## src/rtl/axi_rd_arbiter.sv

```systemverilog
// 2-to-1 AXI3 read-channel arbiter: one outstanding burst, AR muxed from the granted master, R routed back.
// Define AXI_RD_ARB_FIXED_PRIO_EN for fixed priority (M0 wins); default build is round-robin.
module axi_rd_arbiter #(
   parameter int WIDTH_ID = 4,
   parameter int WIDTH_AD = 32,
   parameter int WIDTH_DA = 32
) (
   input  logic                ACLK,
   input  logic                ARESET,
   input  logic [WIDTH_ID-1:0] M0_ARID,
   input  logic [WIDTH_AD-1:0] M0_ARADDR,
   input  logic [3:0]          M0_ARLEN,
   input  logic [2:0]          M0_ARSIZE,
   input  logic [1:0]          M0_ARBURST,
   input  logic                M0_ARVALID,
   output logic                M0_ARREADY,
   output logic [WIDTH_ID-1:0] M0_RID,
   output logic [WIDTH_DA-1:0] M0_RDATA,
   output logic [1:0]          M0_RRESP,
   output logic                M0_RLAST,
   output logic                M0_RVALID,
   input  logic                M0_RREADY,
   input  logic [WIDTH_ID-1:0] M1_ARID,
   input  logic [WIDTH_AD-1:0] M1_ARADDR,
   input  logic [3:0]          M1_ARLEN,
   input  logic [2:0]          M1_ARSIZE,
   input  logic [1:0]          M1_ARBURST,
   input  logic                M1_ARVALID,
   output logic                M1_ARREADY,
   output logic [WIDTH_ID-1:0] M1_RID,
   output logic [WIDTH_DA-1:0] M1_RDATA,
   output logic [1:0]          M1_RRESP,
   output logic                M1_RLAST,
   output logic                M1_RVALID,
   input  logic                M1_RREADY,
   output logic [WIDTH_ID:0]   S_ARID,
   output logic [WIDTH_AD-1:0] S_ARADDR,
   output logic [3:0]          S_ARLEN,
   output logic [2:0]          S_ARSIZE,
   output logic [1:0]          S_ARBURST,
   output logic                S_ARVALID,
   input  logic                S_ARREADY,
   input  logic [WIDTH_ID:0]   S_RID,
   input  logic [WIDTH_DA-1:0] S_RDATA,
   input  logic [1:0]          S_RRESP,
   input  logic                S_RLAST,
   input  logic                S_RVALID,
   output logic                S_RREADY,
   output logic                ERR
);

   typedef enum logic [1:0] {IDLE, ADDR, DATA} state_t;

   state_t      state_q, state_d;
   logic        grant_q, grant_d;
   logic        last_q, last_d;
   logic [3:0]  cnt_q, cnt_d;
   logic [3:0]  len_q, len_d;
   logic        err_q, err_d;

   logic [WIDTH_ID-1:0] mg_arid;
   logic [WIDTH_AD-1:0] mg_araddr;
   logic [3:0]          mg_arlen;
   logic [2:0]          mg_arsize;
   logic [1:0]          mg_arburst;
   logic                mg_arvalid;
   logic                mg_rready;
   logic                pick;
   logic                beat;
   logic                run;

   always_comb begin
      mg_arid    = grant_q ? M1_ARID    : M0_ARID;
      mg_araddr  = grant_q ? M1_ARADDR  : M0_ARADDR;
      mg_arlen   = grant_q ? M1_ARLEN   : M0_ARLEN;
      mg_arsize  = grant_q ? M1_ARSIZE  : M0_ARSIZE;
      mg_arburst = grant_q ? M1_ARBURST : M0_ARBURST;
      mg_arvalid = grant_q ? M1_ARVALID : M0_ARVALID;
      mg_rready  = grant_q ? M1_RREADY  : M0_RREADY;
`ifdef AXI_RD_ARB_FIXED_PRIO_EN
      pick = ~M0_ARVALID;
`else
      pick = (M0_ARVALID & M1_ARVALID) ? ~last_q : M1_ARVALID;
`endif
      beat = (state_q == DATA) & S_RVALID & mg_rready;
      // Reset gates every handshake output so nothing is forwarded in the reset cycle itself.
      run  = ~ARESET;
   end

   always_ff @(posedge ACLK) begin
      if (ARESET) begin
         state_q <= IDLE;
         grant_q <= 1'b0;
         last_q  <= 1'b1;
         cnt_q   <= '0;
         len_q   <= '0;
         err_q   <= 1'b0;
      end else begin
         state_q <= state_d;
         grant_q <= grant_d;
         last_q  <= last_d;
         cnt_q   <= cnt_d;
         len_q   <= len_d;
         err_q   <= err_d;
      end
   end

   always_comb begin
      state_d = state_q;
      grant_d = grant_q;
      last_d  = last_q;
      cnt_d   = cnt_q;
      len_d   = len_q;
      err_d   = err_q;
      case (state_q)
         IDLE: begin
            if (M0_ARVALID | M1_ARVALID) begin
               grant_d = pick;
               state_d = ADDR;
            end
         end
         ADDR: begin
            if (mg_arvalid & S_ARREADY) begin
               len_d   = mg_arlen;
               cnt_d   = '0;
               state_d = DATA;
            end
         end
         DATA: begin
            if (beat) begin
               cnt_d = cnt_q + 4'd1;
               if (S_RLAST) begin
                  last_d  = grant_q;
                  state_d = IDLE;
               end
            end
         end
         default: state_d = IDLE;
      endcase
      if (beat && ((S_RID[WIDTH_ID] != grant_q) || (S_RLAST != (cnt_q == len_q))))
         err_d = 1'b1;
      if (S_RVALID && (state_q != DATA))
         err_d = 1'b1;
   end

   always_comb begin
      S_ARID     = '0;
      S_ARADDR   = '0;
      S_ARLEN    = '0;
      S_ARSIZE   = '0;
      S_ARBURST  = '0;
      S_ARVALID  = 1'b0;
      S_RREADY   = 1'b0;
      M0_ARREADY = 1'b0;
      M1_ARREADY = 1'b0;
      M0_RID     = '0;
      M0_RDATA   = '0;
      M0_RRESP   = '0;
      M0_RLAST   = 1'b0;
      M0_RVALID  = 1'b0;
      M1_RID     = '0;
      M1_RDATA   = '0;
      M1_RRESP   = '0;
      M1_RLAST   = 1'b0;
      M1_RVALID  = 1'b0;
      case (state_q)
         ADDR: begin
            S_ARID    = {grant_q, mg_arid};
            S_ARADDR  = mg_araddr;
            S_ARLEN   = mg_arlen;
            S_ARSIZE  = mg_arsize;
            S_ARBURST = mg_arburst;
            S_ARVALID = mg_arvalid & run;
            if (grant_q) M1_ARREADY = S_ARREADY & run;
            else         M0_ARREADY = S_ARREADY & run;
         end
         DATA: begin
            S_RREADY = mg_rready & run;
            if (grant_q) begin
               M1_RID    = S_RID[WIDTH_ID-1:0];
               M1_RDATA  = S_RDATA;
               M1_RRESP  = S_RRESP;
               M1_RLAST  = S_RLAST;
               M1_RVALID = S_RVALID & run;
            end else begin
               M0_RID    = S_RID[WIDTH_ID-1:0];
               M0_RDATA  = S_RDATA;
               M0_RRESP  = S_RRESP;
               M0_RLAST  = S_RLAST;
               M0_RVALID = S_RVALID & run;
            end
         end
         default: ;
      endcase
      ERR = err_q;
   end

endmodule
```

## config.mk

```make
export PLATFORM = ihp-sg13g2
export DESIGN_NAME = axi_rd_arbiter
export DESIGN_NICKNAME = d
export VERILOG_FILES = /design/src/rtl/axi_rd_arbiter.sv
export SDC_FILE = /design/constraint.sdc
export NUM_CORES = 1
export LEC_CHECK = 0
export ABC_AREA = 0
export BUFFER_PORTS_ARGS = -buffer_cell sg13g2_buf_4
export CAP_MARGIN = 15
export CELL_PAD_IN_SITES_DETAIL_PLACEMENT = 1
export CELL_PAD_IN_SITES_GLOBAL_PLACEMENT = 2
export CORE_ASPECT_RATIO = 1.5
export CORE_MARGIN = 24
export CORE_UTILIZATION = 17
export DETAILED_ROUTE_END_ITERATION = 7
export PLACE_DENSITY = 0.86
export SYNTH_ARGS = -nofsm -noshare
export SYNTH_HDL_FRONTEND = slang
export SYNTH_SLANG_ARGS = --single-unit
```

## constraint.sdc

```tcl
create_clock -name ACLK -period 2.5 [get_ports ACLK]
set_clock_uncertainty 0.15 [all_clocks]
set_input_delay 0.125 -clock ACLK [delete_from_list [all_inputs] [get_ports ACLK]]
set_output_delay 0.125 -clock ACLK [all_outputs]
set_load 0.005 [all_outputs]
```

==> results.cfg, run 1 <==
[die]
die_w_um = 164
tap_cells = 0
coreArea_um2 = 19700
initial_utilization_pct = 17.4
dieArea_um2 = 36400
ios = 269
die_h_um = 222
num_rows = 45

[setup_path]
crit_path_max_incr_delay_ps = 300
crit_end = M0_RDATA[13]
ff2ff_setup_slack_ps = 1080
path_cells = nand2b_1, nor2_1, buf_1, buf_1, and2_1, buf_4
startpoint_type = flop
timing.rr.start = grant_q$_SDFFE_PP0P_
worstPathMaxFanout = 8
reg2regPathDepth = 6
r2r-end = cnt_q[2]$_SDFFE_PP0P_
crit_top_cell = buf_1
end_kind = output port
cp_data_arrival_time_ps = 1510
crit_type = flop to output port
worstPathRequired_ps = 2230
cp-startpoint = state_q[0]$_SDFFE_PP0P_
cpMaxStageDelayCell = nor2_1

[yosys]
synth_compound_area_share_pct = 16.8
synth_comb_area_leader = simple AND/OR/NAND/NOR gates
ys_ff_latch = 13
yosysSeqAreaShare_pct = 18.6
avgSynthCellArea_um2 = 10.4
muxShareOfSynthArea_pct = 1.64
synth_area_leaders = and2_1 (22%), dfrbpq_1 (19%), a21oi_1 (13%)
synth-xor-area-share_pct = 2.54
ys_warn_count = 1
synth_top_cell_area_share_pct = 22.0
ys.flop_type = dfrbpq_1
synthSimpleGateAreaFrac_pct = 53.9
synth_common_cells = and2_1 (83), nand2_1 (52), a21oi_1 (50), nand2b_1 (49), buf_1 (24)
post-synth-top-count-cell = and2_1
syn_inst = 328
synth_top_area_cell = and2_1
synth_cell_types = 27
netlist_area_um2 = 3430

[timing]
setup_viol = 0
setup-tns-final_ps = 0
relSlewSlack_pct = 88.4
period_share_pct = 71.2
drv_fanout = 0
worst_pin_slew_ps = 290
min_period_ps = 1780
timing.final.max_slew_violations = 0
hold_ws_ps = 56.6
hold_violations = 0
grt_setup_unrepaired = no
maxClockFrequency_mhz = 562

[cts]
cts_tree = done
cts.sinks = 13
cts_made_buffers = 3
clkLatencyLatePin_ps = 130
hold_buffers = 0
htreeDepth = 1
clockBufferDepth = 2
clockRootBuffer = buf_8
cts_setup_buffers = 0
cts_resized = 0
cts.clk_slew.worst_paths_ps = 30

[final_layout]
final_core_util_pct = 38.4
diodes = 0
fillers = 1523
final_nets = 761
drive_gt1_share_pct = 44.2
area_delta_synth_final_pct = 120

[power_and_ir_drop]
ir_drop_mv = 2.16
p_per_area_nw_per_um2 = 105
cellLeakagePower_nw = 767
power.total_w = 0.000793

[placed_design]
port_buffers = 268
dp_hpwl_um = 19400
place_congestion = 0.618

[detailed_routing]
firstDrtPassIters = 4
detail-route-antenna-nets = 0
wirelength_um = 20700
vias_per_cell = 4.91
routed-via-count = 3053
drt_iter0_drc = 153
wl_per_cell_um = 33.3
drc = 0

[global_routing]
track_usage_pct = 7.29
grt_pass1_vias = 3195
antenna_found_initial = 0
grt_max_degree = 9
grt_pass1_wl_um = 28300
grt_overflow = 0

[min_path]
min_path_type = input port to flop
hold_depth = 3

[status]
status = completed

[run]
max_cap_viol_count = 0
==> metrics by stage <==
| stage | cell area, um2 | worst slack (ps) | cells |
|---|---|---|---|
| after floorplan | 3510 | 1340 | 340 |
| after global placement | 7470 | 822 | 618 |
| after detailed placement | 7470 | 814 | 618 |
| after CTS | 7550 | 663 | 622 |
| after global routing | 7550 | 536 | 622 |
| final | 7550 | 720 | 622 |
==> per-layer routing <==
metal / part of all wire [%] / wire [um] / track usage, % / vias to the layer above
Metal4: 0.80 / 165 / 0.186 / 0
Metal2: 58 / 12000 / 19.4 / 1399
Metal5: 0 / 0 / 0 / -
Metal1: - / - / - / 1634
Metal3: 41 / 8570 / 10.6 / 20
==> layout make-up <==
type | instances | area [um2] | share of cell area, %
clock buffer | 3 | 70.8 | 0.937
sequential | 13 | 637 | 8.44
multi-input combinational | 284 | 2570 | 34.0
inverter | 4 | 21.8 | 0.288
clock inverter | 1 | 5.44 | 0.0721
tie | 13 | 94.3 | 1.25
timing repair buffer | 304 | 4150 | 55.0
==> worst max-delay path: cells and delay by family, from the launching register on <==
family                 cells  cell delay [ps]
and+or+nand+nor            3              660
DFF                        1              220
buffers and inverters      3              500
==> sequential cells by signal, indices dropped and copies added (netlist names) <==
signal / flops
grant_q: 1
last_q: 1
state_q: 2
cnt_q: 4
ERR: 1
len_q: 4
==> kinds of logic (layout without fill, tap and decap cells) <==
group | after synthesis | after routing
simple gates | 214 | 214
compound gates | 61 | 61
buf+inv | 30 | 312
flops | 13 | 13
xor+xnor | 6 | 6
mux | 3 | 3
other cells | 1 | 13
==> worst min-delay path by stage <==
stage          slack, ps                      end                     from
4_1_cts               60     grant_q$_SDFFE_PP0P_               M1_ARVALID
3_3_place_gp         150  state_q[0]$_SDFFE_PP0P_  state_q[1]$_SDFFE_PP0P_
5_1_grt               90     grant_q$_SDFFE_PP0P_               M1_ARVALID
6_report              60     grant_q$_SDFFE_PP0P_               M1_ARVALID
2_1_floorplan         30  state_q[0]$_SDFFE_PP0P_                   ARESET
3_5_place_dp         160    len_q[1]$_SDFFE_PP0P_    len_q[1]$_SDFFE_PP0P_
==> where the power goes <==
| group | internal [W] | switching [W] |
|---|---|---|
| clock network | 0.0000898 | 0.0000512 |
| logic | 0.000223 | 0.000136 |
| registers | 0.000288 | 0.00000498 |
==> placed cells by master, fill, tap and decap left out, types with 4 or more instances in the layout <==
| master | synthesis | final |
|---|---|---|
| tiehi | 1 | 13 |
| xor2_1 | 5 | 5 |
| dfrbpq_1 | 13 | 13 |
| buf_4 | 0 | 268 |
| nor3_1 | 5 | 5 |
| nand2_1 | 52 | 52 |
| nor2_1 | 12 | 12 |
| and2_1 | 83 | 83 |
| nand2b_1 | 49 | 49 |
| or2_1 | 4 | 4 |
| a22oi_1 | 5 | 5 |
| a21oi_1 | 50 | 50 |
| buf_1 | 24 | 35 |
| inv_1 | 4 | 5 |
Power figures use the tool's default switching activity.
==> run 2: changes to the inputs <==
--- a/config.mk
+++ b/config.mk
@@ -12,9 +12,9 @@
 export CELL_PAD_IN_SITES_GLOBAL_PLACEMENT = 2
 export CORE_ASPECT_RATIO = 1.5
 export CORE_MARGIN = 24
-export CORE_UTILIZATION = 17
+export CORE_UTILIZATION = 14
 export DETAILED_ROUTE_END_ITERATION = 7
-export PLACE_DENSITY = 0.86
+export PLACE_DENSITY = 0.75
 export SYNTH_ARGS = -nofsm -noshare
 export SYNTH_HDL_FRONTEND = slang
 export SYNTH_SLANG_ARGS = --single-unit
==> constraint.sdc (replaced) <==
create_clock -name ACLK -period 1.45 [get_ports ACLK]
set_clock_uncertainty 0.15 [all_clocks]
set_input_delay 0.0725 -clock ACLK [delete_from_list [all_inputs] [get_ports ACLK]]
set_output_delay 0.0725 -clock ACLK [all_outputs]
set_load 0.005 [all_outputs]
==> results.cfg, run 2 (same netlist as run 1, synthesis figures left out) <==
[cts]
cts.sinks = 13
cts_made_buffers = 3
cts_tree = done
cts.clk_slew.worst_paths_ps = 30
htreeDepth = 1
clockBufferDepth = 2
clkLatencyLatePin_ps = 130
clockRootBuffer = buf_8

[setup_path]
r2r-end = cnt_q[2]$_SDFFE_PP0P_
reg2regPathDepth = 6
worstPathMaxFanout = 8
end_kind = output port
crit_type = flop to output port
ff2ff_setup_slack_ps = 160
worstPathRequired_ps = 1230
crit_path_max_incr_delay_ps = 210
crit_top_cell = buf_1
path_cells = nand2b_2, buf_1, buf_1, buf_2, a21oi_1, buf_4
startpoint_type = flop
timing.rr.start = state_q[1]$_SDFFE_PP0P_
cp_data_arrival_time_ps = 1100
cpMaxStageDelayCell = dfrbpq_1

[timing]
relSlewSlack_pct = 87.7
setup_viol = 0
drv_fanout = 0
hold_violations = 0
min_period_ps = 1320
setup-tns-final_ps = 0
maxClockFrequency_mhz = 757
timing.final.max_slew_violations = 0
grt_setup_unrepaired = no
period_share_pct = 91.1
fin_ws_ps = 129
worst_pin_slew_ps = 309

[detailed_routing]
detail-route-antenna-nets = 0
vias_per_cell = 4.95
drc = 0
routed-via-count = 3131
wl_metal3_um = 7280
wl_per_cell_um = 34.8
wl_metal2_um = 14500
drt_iter0_drc = 181
route.metal4.wl_um = 212
firstDrtPassIters = 4
wirelength_um = 22000

[placed_design]
dp_hpwl_um = 20600
place_area_um2 = 7550
place_congestion = 0.620
port_buffers = 268
dpl_worst_slack_ps = 120

[run]
max_cap_viol_count = 0

[power_and_ir_drop]
ir_drop_mv = 2.91
p_per_area_nw_per_um2 = 182
power.total_w = 0.00140
cellLeakagePower_nw = 1040

[final_layout]
final_cell_mix = buf_4 (270), and2_1 (83), nand2_1 (52), a21oi_1 (50), nand2b_1 (48)
final_nets = 771
diodes = 0
area_delta_synth_final_pct = 124
top_regs = cnt_q x4, len_q x4, state_q x2
final_common_cell = buf_4
fillers = 1870
drive_gt1_share_pct = 45.4
design_area_um2 = 7670

[global_routing]
grt_overflow = 0
grt_pass1_vias = 3350
antenna_found_initial = 0
track_usage_pct = 6.81
grt_pass1_wl_um = 30400
grt_max_degree = 9

[die]
tap_cells = 0
dieArea_um2 = 42100
die_w_um = 176
ios = 269
initial_utilization_pct = 14.2
die_h_um = 240
coreArea_um2 = 24100
num_rows = 50

[min_path]
min_from = M1_ARVALID
hold_depth = 3
min_path_type = input port to flop
hold_end = grant_q$_SDFFE_PP0P_

[status]
status = completed
[run 2: layout make-up]
class	instances	area (um2)	share of cell area (%)
multi-input combinational	284	2570	33.6
clock inverter	1	5.44	0.0710
inverter	4	21.8	0.284
clock buffer	3	70.8	0.923
tie	13	94.3	1.23
sequential	13	639	8.33
timing repair buffer	314	4260	55.6
[run 2: metrics by stage]
step / util [%] / hold WS [ps] / instances
floorplan: - / -19.4 / 340
global placement: 31.3 / 143 / 626
detailed placement: 31.3 / 140 / 626
CTS: 31.7 / 3.70 / 631
global route: 31.8 / 9.40 / 632
finish: 31.8 / 5.57 / 632
[run 2: worst max path at each step]
stage | start | to | slack [ps]
3_3_place_gp | grant_q$_SDFFE_PP0P_ | S_ARADDR[27] | 180
3_5_place_dp | grant_q$_SDFFE_PP0P_ | S_ARADDR[27] | 120
6_report | state_q[1]$_SDFFE_PP0P_ | S_ARADDR[29] | 130
5_1_grt | state_q[0]$_SDFFE_PP0P_ | S_ARADDR[27] | 10
4_1_cts | state_q[0]$_SDFFE_PP0P_ | S_ARADDR[27] | 7
2_1_floorplan | state_q[0]$_SDFFE_PP0P_ | cnt_q[2]$_SDFFE_PP0P_ | 290
[run 2: what timing repair did]
action,CTS,global route
setup buffers,0,1
resized for setup,1,8
hold buffers,1,0
setup endpoints to repair,6,49
endpoints found under the hold margin,1,0
[run 2: per-layer routing]
layer	vias to the layer above	share of wire [%]	global-route usage, %
Metal1	1655	-	-
Metal2	1458	66	20.8
Metal3	18	33	7.88
Metal5	-	0	0
Metal4	0	0.96	0
[run 2: critical path, delay by kind of cell (launching register included)]
kind                   cells  cell delay (ps)
flip-flops                 1              210
AND/OR/NAND/NOR            1              150
buffers and inverters      4              500
AO/OA/AOI/OAI              1              100
[run 2: power by group]
group / internal [W] / switching, W
clock network: 0.000155 / 0.0000919
registers: 0.000497 / 0.00000971
logic: 0.000396 / 0.000248
total: 0.00105 / 0.000350
==> run 3: changes to the inputs <==
==> constraint.sdc (replaced) <==
create_clock -name ACLK -period 1.45 [get_ports ACLK]
set_clock_uncertainty 0.15 [all_clocks]
set_input_delay 0.145 -clock ACLK [delete_from_list [all_inputs] [get_ports ACLK]]
set_output_delay 0.145 -clock ACLK [all_outputs]
set_load 0.005 [all_outputs]
==> results.cfg, run 3 (same netlist as run 1, synthesis figures left out) <==
[setup_path]
end_kind = output port
path_buf_inv = 4
crit_family = buffers and inverters
startpoint_type = flop
worstPathRequired_ps = 1150
cpMaxStageDelayCell = dfrbpq_2
crit_top_cell = buf_2
crit_type = flop to output port
crit_path_max_incr_delay_ps = 240
timing.rr.start = grant_q$_SDFFE_PP0P_
worstPathMaxFanout = 7
cp_data_arrival_time_ps = 1050
cp-startpoint = grant_q$_SDFFE_PP0P_
path_cells = buf_2, buf_1, buf_2, nand2_1, a21oi_1, buf_4

[detailed_routing]
drt_iter0_drc = 152
wl_metal3_um = 7400
wl_per_cell_um = 34.9
wirelength_um = 22100
detail-route-antenna-nets = 0
routed-via-count = 3136
wl_metal2_um = 14300
drc = 0
firstDrtPassIters = 4
top_layer_used = Metal5
route.metal4.wl_um = 371
vias_per_cell = 4.95

[cts]
cts.sinks = 13
clkLatencyLatePin_ps = 130
cts_tree = done
cts.clk_slew.worst_paths_ps = 30
htreeDepth = 1
cts_made_buffers = 3
clockRootBuffer = buf_8
clockBufferDepth = 2

[timing]
timing.final.max_slew_violations = 0
maxClockFrequency_mhz = 745
setup_viol = 0
hold_violations = 0
grt_setup_unrepaired = no
worst_pin_slew_ps = 268
relSlewSlack_pct = 89.3
fin_ws_ps = 108
min_period_ps = 1340
drv_fanout = 0
setup-tns-final_ps = 0
period_share_pct = 92.5

[die]
dieArea_um2 = 42100
ios = 269
num_rows = 50
die_h_um = 240
die_w_um = 176
coreArea_um2 = 24100
tap_cells = 0
initial_utilization_pct = 14.2

[placed_design]
dp_hpwl_um = 20600
place_area_um2 = 7550
place_congestion = 0.605
dpl_worst_slack_ps = 31.3
port_buffers = 268

[final_layout]
diodes = 0
top_regs = cnt_q x4, len_q x4, state_q x2
multi_input_area_um2 = 2570
final_cell_mix = buf_4 (268), and2_1 (82), nand2_1 (52), a21oi_1 (50), nand2b_1 (49)
final_common_cell = buf_4
area_delta_synth_final_pct = 124
regArea_um2 = 642
design_area_um2 = 7680
fillers = 1876
final_nets = 773
drive_gt1_share_pct = 47.0

[global_routing]
grt_pass1_wl_um = 30300
grt_overflow = 0
antenna_found_initial = 0
grt_pass1_vias = 3309
grt_max_degree = 9
track_usage_pct = 6.82

[power_and_ir_drop]
power.total_w = 0.00140
p_per_area_nw_per_um2 = 182
ir_drop_mv = 3.94
cellLeakagePower_nw = 1040

[run]
max_cap_viol_count = 0

[min_path]
min_path_type = input port to flop
min_from = ARESET

[status]
status = completed
==> run 3: changes by cell type in the layout (fill, tap and decap cells not counted), moves of 2 or more <==
cell	change
buf_4	-2
dfrbpq_1	-2
dfrbpq_2	+2
buf_1	-5
buf_2	+10
==> run 3: path summary, 6_finish.rpt <==
kind	endpoint	slack (ps)	cells past startpoint
worst max-delay path	S_ARADDR[27]	110	6
worst min-delay path	state_q[1]$_SDFFE_PP0P_	30	2
worst max register to register	cnt_q[2]$_SDFFE_PP0P_	190	6
worst min register to register	state_q[0]$_SDFFE_PP0P_	130	1
==> run 3: per-layer routing <==
metal   up-vias  global-route usage [%]
Metal4        2                   0.223
Metal5        -                       0
Metal3       28                    8.00
Metal1     1658                       -
Metal2     1448                    20.5
==> run 3: worst register-to-register path: cells and delay by family, from the launching register on <==
kind | cells | stage delay, ps
and+or+nand+nor | 3 | 450
AOI/OAI and AO/OA | 1 | 80
buffers and inverters | 1 | 90
DFF | 1 | 230
muxes | 1 | 150
==> run 3: metrics by stage <==
stage               hold WS [ps]  util (%)  cells
global route                39.9      31.8    634
finish                      32.7      31.8    634
floorplan                   53.1         -    340
global placement             147      31.2    625
detailed placement           157      31.3    627
CTS                         32.9      31.6    631
==> run 3: area by class of cell <==
class	instances	share of cell area [%]
Clock inverter	1	0.0709
Sequential cell	13	8.36
Tie cell	13	1.23
Timing Repair Buffer	316	55.6
Clock buffer	3	0.921
Inverter	4	0.283
Multi-Input combinational cell	284	33.5
==> run 3: power by group <==
group          switching [W]  internal [W]  total, W
logic               0.000245      0.000396  0.000640
registers         0.00000986      0.000498  0.000508
clock network      0.0000956      0.000155  0.000252
total               0.000350       0.00105   0.00140
==> run 3: timing repair <==
item / CTS / global route
pin swaps: 0 / 2
gates resized for setup: 4 / 15
setup buffers: 0 / 3
hold buffers: 0 / 0
setup endpoints to repair: 67 / 65
